--- config.mk ---
export PLATFORM = ihp-sg13g2
export DESIGN_NAME = line_clear
export DESIGN_NICKNAME = d
export VERILOG_FILES = /design/src/rtl/line_clear.sv
export SDC_FILE = /design/constraint.sdc
export NUM_CORES = 1
export LEC_CHECK = 0
export BUFFER_PORTS_ARGS = -buffer_cell sg13g2_buf_2
export CAP_MARGIN = 20
export CORE_ASPECT_RATIO = 1.25
export CORE_MARGIN = 18
export CORE_UTILIZATION = 60
export DETAILED_ROUTE_END_ITERATION = 8
export PLACE_DENSITY = 0.88
export SLEW_MARGIN = 20
export SYNTH_ARGS = -nofsm -noshare
export SYNTH_HDL_FRONTEND = slang
export SYNTH_SLANG_ARGS = --single-unit
--- constraint.sdc ---
create_clock -name CLK -period 3.31 [get_ports CLK]
set_clock_uncertainty 0.1 [all_clocks]
set_input_delay 0.662 -clock CLK [delete_from_list [all_inputs] [get_ports CLK]]
set_output_delay 0.662 -clock CLK [all_outputs]
set_load 0.005 [all_outputs]
--- src/rtl/line_clear.sv ---
// line_clear: removes full rows from an 8x16 playfield, one row examined per cycle,
// and accumulates the number of cleared rows into a saturating 3-digit BCD score.
module line_clear #(
    parameter int unsigned SCORE_MAX = 999
) (
    input  logic         CLK,
    input  logic         reset,
    input  logic         start,
    input  logic [127:0] map_in,
    output logic [127:0] map_out,
    output logic         busy,
    output logic         done,
    output logic [4:0]   lines,
    output logic [11:0]  score
);

    typedef enum logic [1:0] {IDLE, SCAN, FINISH} state_t;

    localparam logic [11:0] MAX_BCD = {4'(SCORE_MAX / 100),
                                       4'((SCORE_MAX / 10) % 10),
                                       4'(SCORE_MAX % 10)};

    state_t        state_q;
    logic [127:0]  w_q;
    logic [3:0]    y_q;
    logic [4:0]    cnt_q;
    logic [127:0]  map_q;
    logic [4:0]    lines_q;
    logic [11:0]   score_q;
    logic          busy_q;
    logic          done_q;

    logic          row_full;
    logic [127:0]  w_shift_d;
    logic [11:0]   score_d;

    logic [3:0]    c_t;
    logic [3:0]    c_o;
    logic [4:0]    s_o;
    logic [4:0]    s_t;
    logic [4:0]    s_h;
    logic          co_o;
    logic          co_t;
    logic [11:0]   sum_bcd;

    assign row_full = (w_q[8*y_q +: 8] == 8'hFF);

    // Drop every row above the current one down by one; the top row refills empty.
    always_comb begin
        w_shift_d = w_q;
        w_shift_d[7:0] = 8'h00;
        for (int r = 1; r < 16; r++) begin
            if (r <= int'(y_q)) begin
                w_shift_d[8*r +: 8] = w_q[8*(r-1) +: 8];
            end
        end
    end

    // BCD add of the cleared-row count into the score, clamped at SCORE_MAX.
    always_comb begin
        c_t  = (cnt_q >= 5'd10) ? 4'd1 : 4'd0;
        c_o  = (cnt_q >= 5'd10) ? 4'(cnt_q - 5'd10) : cnt_q[3:0];
        co_o = 1'b0;
        co_t = 1'b0;
        s_o  = 5'(score_q[3:0]) + 5'(c_o);
        if (s_o > 5'd9) begin
            s_o  = s_o - 5'd10;
            co_o = 1'b1;
        end
        s_t = 5'(score_q[7:4]) + 5'(c_t) + 5'(co_o);
        if (s_t > 5'd9) begin
            s_t  = s_t - 5'd10;
            co_t = 1'b1;
        end
        s_h     = 5'(score_q[11:8]) + 5'(co_t);
        sum_bcd = {s_h[3:0], s_t[3:0], s_o[3:0]};
        if ((s_h > 5'd9) || (sum_bcd > MAX_BCD)) begin
            score_d = MAX_BCD;
        end else begin
            score_d = sum_bcd;
        end
    end

    // Control FSM; results and done are registered on the last scan edge so
    // they are already final during the single FINISH cycle.
    always_ff @(posedge CLK or negedge reset) begin
        if (!reset) begin
            state_q <= IDLE;
            w_q     <= '0;
            y_q     <= 4'd15;
            cnt_q   <= '0;
            map_q   <= '0;
            lines_q <= '0;
            score_q <= '0;
            busy_q  <= 1'b0;
            done_q  <= 1'b0;
        end else begin
            unique case (state_q)
                IDLE: begin
                    done_q <= 1'b0;
                    if (start) begin
                        w_q     <= map_in;
                        y_q     <= 4'd15;
                        cnt_q   <= '0;
                        busy_q  <= 1'b1;
                        state_q <= SCAN;
                    end
                end
                SCAN: begin
                    if (row_full) begin
                        w_q   <= w_shift_d;
                        cnt_q <= cnt_q + 5'd1;
                    end else if (y_q != 4'd0) begin
                        y_q <= y_q - 4'd1;
                    end else begin
                        map_q   <= w_q;
                        lines_q <= cnt_q;
                        score_q <= score_d;
                        done_q  <= 1'b1;
                        state_q <= FINISH;
                    end
                end
                FINISH: begin
                    done_q  <= 1'b0;
                    busy_q  <= 1'b0;
                    state_q <= IDLE;
                end
                default: begin
                    state_q <= IDLE;
                end
            endcase
        end
    end

    assign map_out = map_q;
    assign lines   = lines_q;
    assign score   = score_q;
    assign busy    = busy_q;
    assign done    = done_q;

endmodule

==> summary.txt, run 1 <==
Run status
  • Status: finished clean

Timing
  • Worst Setup Slack, final: about 0.5 ns
  • Fin. Hold Viols: 0
  • Pins over their slew limit: 0
  • Max-fanout violation count: 0
  • Fin crit share: between 80 and 90%
  • Relative slew slack: 69.6%
  • Max Freq: 0.356 GHz
  • Worst slew pin tran: around 0.76 ns
  • RSZ-0062 raised after global routing: no
  • Setup TNS: 0 ns
  • Final setup fails: 0
  • Final min period: approximately 2.8 ns

Clocking
  • Clock Pin Slew Worst Setup and Hold Paths: ~0.030 ns
  • Clock Latency Late Sink: 0.31 ns
  • Post-CTS Resized: 0
  • Maximum clock path buffer count: 3
  • CTS tree: done
  • Post-CTS Setup Bufs: 0
  • Cts hold-fix bufs: 0
  • Clk sinks: 286
  • Root buffer cell: buf_8
  • CTS Buf Count: between 40 and 50
  • H-tree depth: 3

Yosys
  • Syn nets: approximately 1400
  • Sequential cell area fraction in the yosys report: about 58%
  • Synth warnings: 1
  • Top_reg_cell synth: dfrbpq_1
  • Avg Inst Size Synth: between 15 and 20 µm²
  • Cells after Synth: about 1300
  • Synth unique cells: 34
  • Register bit count reported by yosys: around 290
  • Post-Syn Area: between 20000 and 25000 µm²

Place
  • GP Congestion: slightly below 0.6
  • IO buf count: 277
  • Post-DP HPWL: around 45 mm
  • Post-Place Setup Slack: roughly 0.56 ns

Finish
  • Layout area overhead: 19.8%
  • Total Nets Final: 1808
  • Commonest non-fill, non-tap cell in the layout: dfrbpq_1
  • Share of layout cells above drive strength 1: approximately a fifth
  • Most frequent cells in the layout: dfrbpq_1 (286), buf_2 (282), nand2_1 (171), o21ai_1 (171), buf_1 (144)
  • N_diodes: 0

Setup path
  • CP required: about 3.4 ns
  • Delay-heaviest family, CP: compound AO/OA/AOI/OAI gates
  • Arrival time at the worst endpoint: around 2.9 ns
  • Worst path cell trace: buf_1 -> nor2_1 -> a221oi_1 -> a22oi_1 -> and4_1 -> or4_1 -> a221oi_1 -> nor3_1 -> or4_1 -> o21ai_1 -> o21ai_1 -> a22oi_1
  • CP max FO: 8
  • Crit. End Element: flop
  • R2r setup slk: approximately 0.5 ns
  • Critical Path Start Type: flop
  • Slowest-stage cell, CP: o21ai_1
  • WS Path Type: reg2reg
  • Max incr delay on CP: approximately 0.34 ns
  • Crit path buffers/inverters: 1

Global route
  • Largest net degree at the start of global routing: 9
  • Initial antenna violation count: 0
  • Grt Metal2 use: 35.6%
  • GR Util Metal3: between 15 and 20%
  • Remaining Overflow, GRT: 0
  • First-pass GRT wire length: about 86 mm
  • Vias in the first global route: about 11000
  • Metal4 usage: less than 1%
  • GR peak layer: Metal2
  • Gr usage total: between 10% and 20%

Routing
  • Drt via density: roughly 6.9
  • # DRC: 0
  • Vias: about 12000
  • Metal2 wire length: roughly 30 mm
  • First-pass iteration count of the detailed router: 5
  • WL Metal4: 3.90 mm
  • Initial DRC Count: approximately 1000
  • Total Wirelength: around 58 mm
  • Post-DRT Antenna Nets: 0
  • Metal3 wire length: between 20 and 25 mm
  • WL/cell: between 30 and 40 µm

Floorplanning
  • Tap cells: 0
  • Die Width: ~220 µm
  • Ports: about 280
  • Starting Density: roughly three fifths
  • Die span in y: roughly 260 µm
  • Die area: between 50000 and 60000 µm²
  • Core area: 40000 µm²
  • Cell Rows: 59

Pwr
  • P_sw: 4.15 mW
  • Gate power share: between 20 and 30%
  • Switching Share: between 20 and 30%
  • Max VDD drop: just under 0.006 V
  • Sequential Power Share: around 49%
  • Clock power share: 21.1%
  • Int Power: between 9 and 10 mW
  • PD cells: around 480 nW/µm²
  • Pleak: 915 nW

Job
  • Max cap viols: 0

Worst hold path
  • Worst hold path type: reg2reg
[cell usage after synthesis (all sizes together), types with 4 or more instances]
cell	instances	area share, %
dfrbpq	286	58
nand2	173	5.2
o21ai	171	6.4
mux2	134	10
a21oi	102	3.8
buf	100	3.4
and2	90	3.4
a22oi	50	2.2
nand4	37	1.7
nor3	31	1.2
nor2	28	0.90
inv	23	0.52
nand3	14	0.52
a21o	9	0.47
nor2b	9	0.35
xnor2	9	0.54
or2	8	0.30
a221oi	7	0.42
nand2b	5	0.19
or4	5	0.30
nor4	4	0.18
[sequential cells by signal, indices dropped and copies added (netlist names)]
signal,count
map_out,128
w_q,128
score,12
cnt_q,5
lines,5
y_q,4
state_q,2
busy,1
done,1
[power groups by stage]
stage,Combinational (mW),Sequential (mW),Clock [mW]
2_1_floorplan,2.78,6.65,0
4_1_cts,4.07,6.89,2.94
5_1_grt,4.52,6.99,3.07
3_5_place_dp,4.01,6.90,0
3_3_place_gp,3.84,6.88,0
6_report,4.13,6.89,2.95
[area by class of cell]
class,count,area (µm²)
Inverter,23,127
Clock buffer,49,2030
Sequential cell,286,14000
Multi-Input combinational cell,895,9350
Fill cell,1643,10900
Clock inverter,1,7.26
Timing Repair Buffer,426,3600
[path summary, 6_finish.rpt]
check                           startpoint  cells after the start           to
worst max-delay path              cnt_q[1]                     12     score[4]
worst min-delay path              lines[0]                      2     lines[0]
worst max register to register    cnt_q[1]                     12     score[4]
worst min register to register    lines[0]                      2     lines[0]
max in group asynchronous            reset                      5  map_out[52]
min in group asynchronous            reset                      2     score[3]
[metrics by stage]
step | cells | hold WS, ns | util [%] | power, mW | instance area (µm²)
finish | 1680 | 0.191 | 72.8 | 14.0 | 29100
global route | 1680 | 0.201 | 72.8 | 14.6 | 29100
CTS | 1680 | 0.188 | 72.8 | 13.9 | 29100
detailed placement | 1630 | 0.180 | 67.7 | 10.9 | 27100
global placement | 1630 | 0.175 | 67.7 | 10.7 | 27100
floorplan | 1304 | 0.170 | - | 9.43 | 24300
[worst reg2reg max path, delay by kind of cell, from the launching register on]
family | cells | stage delay [ns]
compound gates | 6 | 1.44
flops | 1 | 0.22
buf+inv | 1 | 0.18
simple gates | 5 | 0.73
[logic make-up after synthesis]
family / after synthesis / synth area share (%)
AOI/OAI and AO/OA: 339 / 13.3
DFF: 286 / 57.6
and+or+nand+nor: 411 / 14.5
xor gates and xnor gates: 11 / 0.657
muxes: 134 / 10.0
buffers and inverters: 123 / 3.87
[per-layer routing]
| layer | share of wire, % | vias up |
|---|---|---|
| Metal1 | - | 5587 |
| Metal2 | 52 | 5484 |
| Metal3 | 41 | 579 |
| Metal4 | 6.8 | 6 |
| Metal5 | 0.083 | - |
No activity file was read; power rests on OpenSTA's default activity.
==> run 2, diff against run 1 <==
--- a/config.mk
+++ b/config.mk
@@ -5,13 +5,14 @@
 export SDC_FILE = /design/constraint.sdc
 export NUM_CORES = 1
 export LEC_CHECK = 0
+export ABC_AREA = 1
 export BUFFER_PORTS_ARGS = -buffer_cell sg13g2_buf_2
 export CAP_MARGIN = 20
 export CORE_ASPECT_RATIO = 1.25
 export CORE_MARGIN = 18
-export CORE_UTILIZATION = 60
+export CORE_UTILIZATION = 50
 export DETAILED_ROUTE_END_ITERATION = 8
-export PLACE_DENSITY = 0.88
+export PLACE_DENSITY = 0.78
 export SLEW_MARGIN = 20
 export SYNTH_ARGS = -nofsm -noshare
 export SYNTH_HDL_FRONTEND = slang
==> constraint.sdc (replaced) <==
create_clock -name CLK -period 2.5 [get_ports CLK]
set_clock_uncertainty 0.1 [all_clocks]
set_input_delay 0.5 -clock CLK [delete_from_list [all_inputs] [get_ports CLK]]
set_output_delay 0.5 -clock CLK [all_outputs]
set_load 0.005 [all_outputs]
==> summary.txt, run 2 <==
Yosys
  • Syn nets: approximately 1700
  • Ranking of synthesized cells by area: dfrbpq_1 (58%), o21ai_1 (11%), nand2_1 (9.4%), a21oi_1 (4.8%), nor2_1 (4.1%)
  • Top_reg_cell synth: dfrbpq_1
  • Register bit count reported by yosys: ~290
  • Most common cell in the synthesized netlist: nand2_1
  • Cells after Synth: 1537
  • Post-Syn Area: between 20000 and 25000 µm²
  • Avg Inst Size Synth: 15.6 µm²
  • Sequential cell area fraction in the yosys report: around three fifths
  • Synth warnings: 1
  • Synth unique cells: 28
  • Top-area cell type share of the netlist area: between 50% and 60%
  • Synth top cells by count: nand2_1 (310), o21ai_1 (289), dfrbpq_1 (286)
  • Dominant cell type by area after synthesis: dfrbpq_1

Setup path
  • Max incr delay on CP: around 0.21 ns
  • CP required: between 2 and 3 ns
  • Critical Path Start Type: flop
  • Arrival time at the worst endpoint: 2.65 ns
  • Cell mode on critical path: a21oi_2
  • Levels on crit path: 22
  • CP max FO: 5
  • WS Path Type: reg2reg
  • Delay-heaviest family, CP: simple AND/OR/NAND/NOR gates
  • R2r setup slk: -0.06 ns
  • Critical path launch point: cnt_q[1]
  • Reg2reg end: score[2]
  • Crit path buffers/inverters: 5
  • Worst path cell trace: inv_8 -> nand2_2 -> nand2_2 -> nand3_1 -> a21oi_2 -> a21oi_2 -> o21ai_1 -> buf_1 -> a21oi_2 -> buf_1 -> a21oi_2 -> a21oi_2 -> nor3_2 -> inv_1 -> nand2_1 -> nand4_1 -> buf_2 -> nand2_2 -> nand2b_1 -> nand2_2 -> nand3_1 -> nand2_1
  • Slowest-stage cell, CP: nand4_1
  • FF-to-FF path depth: 22
  • Reg2reg start: cnt_q[1]
  • Crit. End Element: flop

Routing
  • First-pass iteration count of the detailed router: 4
  • Total Wirelength: 57.2 mm
  • WL/cell: roughly 29 µm
  • Vias: around 12000
  • Initial DRC Count: 800
  • WL Metal4: about 2.6 mm
  • Drt via density: 6.16
  • Metal2 wire length: just under 30 mm
  • # DRC: 0
  • Metal3 wire length: about 25 mm
  • Post-DRT Antenna Nets: 0

Floorplanning
  • Tap cells: 0
  • Die area: between 60000 and 70000 µm²
  • Ports: approximately 280
  • Die span in y: ~280 µm
  • Core area: between 40000 and 50000 µm²
  • Die Width: roughly 230 µm
  • Starting Density: 50.8%
  • Cell Rows: between 60 and 70

Run status
  • Status: complete, but fails checks
  • Failing checks: negative setup slack

Clocking
  • CTS Buf Count: 45
  • Clock Pin Slew Worst Setup and Hold Paths: ~0.020 ns
  • Clock Latency Late Sink: roughly 0.31 ns
  • Clk sinks: between 200 and 300
  • H-tree depth: 3
  • Root buffer cell: buf_8
  • Cts hold-fix bufs: 0
  • CTS tree: done
  • Maximum clock path buffer count: 3

Timing
  • RSZ-0062 raised after global routing: yes
  • Max-fanout violation count: 0
  • Worst Setup Slack, final: -0.0581 ns
  • Pins over their slew limit: 0
  • Fin. Hold Viols: 0
  • Relative slew slack: 82.9%
  • Worst slew pin tran: 0.428 ns
  • Final setup fails: 10
  • Max Freq: roughly 0.39 GHz
  • Final min period: between 2 and 3 ns
  • Fin crit share: 102%

Worst hold path
  • Hold path cells: 2
  • Worst hold path type: reg2reg
  • Hold path startpoint: map_out[9]
  • Hold EP: map_out[9]

Place
  • Placed instance count: roughly 1900
  • GP Congestion: roughly 0.56
  • Cell Area, Placed: between 20000 and 30000 µm²
  • Post-DP HPWL: between 40 and 50 mm
  • Post-Place Setup Slack: -0.00431 ns
  • IO buf count: between 200 and 300

Finish
  • Layout area overhead: 24.0%
  • Core Util, Final: between 60% and 70%
  • Commonest non-fill, non-tap cell in the layout: nand2_1
  • Share of layout cells above drive strength 1: approximately 20%
  • Non-Filler Instances: approximately 2000
  • Total Nets Final: 2132
  • Design Area, Final: around 30000 µm²
  • N_diodes: 0
  • Most frequent cells in the layout: nand2_1 (306), buf_2 (297), o21ai_1 (289)

Global route
  • Largest net degree at the start of global routing: 9
  • Remaining Overflow, GRT: 0
  • Vias in the first global route: between 10000 and 15000
  • Initial antenna violation count: 0
  • Gr usage total: 11.0%
  • First-pass GRT wire length: between 80 and 90 mm

Pwr
  • Power, Total: roughly 20 mW
  • Max VDD drop: approximately 0.013 V
  • PD cells: about 700 nW/µm²
  • Pleak: about 1300 nW

Job
  • Max cap viols: 0
run 2: worst max-delay path by stage:
| stage | end | slack, ns |
|---|---|---|
| 3_3_place_gp | score[0] | 0.12 |
| 3_5_place_dp | score[3] | -0.004 |
| 6_report | score[2] | -0.06 |
| 4_1_cts | w_q[122] | 0.009 |
| 2_1_floorplan | score[3] | 0.31 |
| 5_1_grt | score[2] | -0.18 |
run 2: area by class of cell:
type                    instances  area, µm²
clock inverters                 1       7.26
flip-flops and latches        286      14000
clock buffers                  49       2030
multi-input cells             995       8500
inverters                     169        945
fillers                      2380      17500
repair buffers                504       4300
run 2: per-stage QoR:
step / setup TNS [ns] / hold WS (ns)
2_1_floorplan: 0 / 0.168
3_3_place_gp: 0 / 0.177
3_5_place_dp: -0.00431 / 0.181
4_1_cts: 0 / 0.188
5_1_grt: -1.58 / 0.197
6_report: -0.309 / 0.185
run 2: kinds of logic (layout without fill, tap and decap cells):
group | after synthesis | after routing | share of synthesized area [%]
simple gates | 562 | 562 | 18.3
buf+inv | 256 | 723 | 6.67
flops | 286 | 286 | 58.3
compound gates | 424 | 424 | 16.1
xor+xnor | 9 | 9 | 0.544
run 2: timing repair:
| action | CTS | global route |
|---|---|---|
| setup endpoints to repair | 5 | 110 |
| pin swaps | 2 | 20 |
| setup buffers | 4 | 40 |
| resized for setup | 1 | 31 |
| cloned | 0 | 0 |
| hold endpoints to repair | 0 | 0 |
run 2: where the power goes:
part	total (mW)	switching (mW)	internal [mW]
Sequential	9.71	0.640	9.07
Clock	3.91	1.32	2.58
Combinational	6.76	4.22	2.54
run 2: worst register-to-register path: cells and delay by family (launching register included):
family | cells | stage delay [ns]
and+or+nand+nor | 11 | 1.06
AOI/OAI and AO/OA | 6 | 0.62
buffers and inverters | 5 | 0.46
DFF | 1 | 0.20
run 2: per-layer routing:
layer | vias up | global-route usage [%] | part of all wire [%]
Metal2 | 5726 | 27.6 | 51
Metal4 | 2 | 0.158 | 4.6
Metal5 | - | 0 | 0.016
Metal3 | 419 | 17.3 | 44
Metal1 | 6188 | - | -
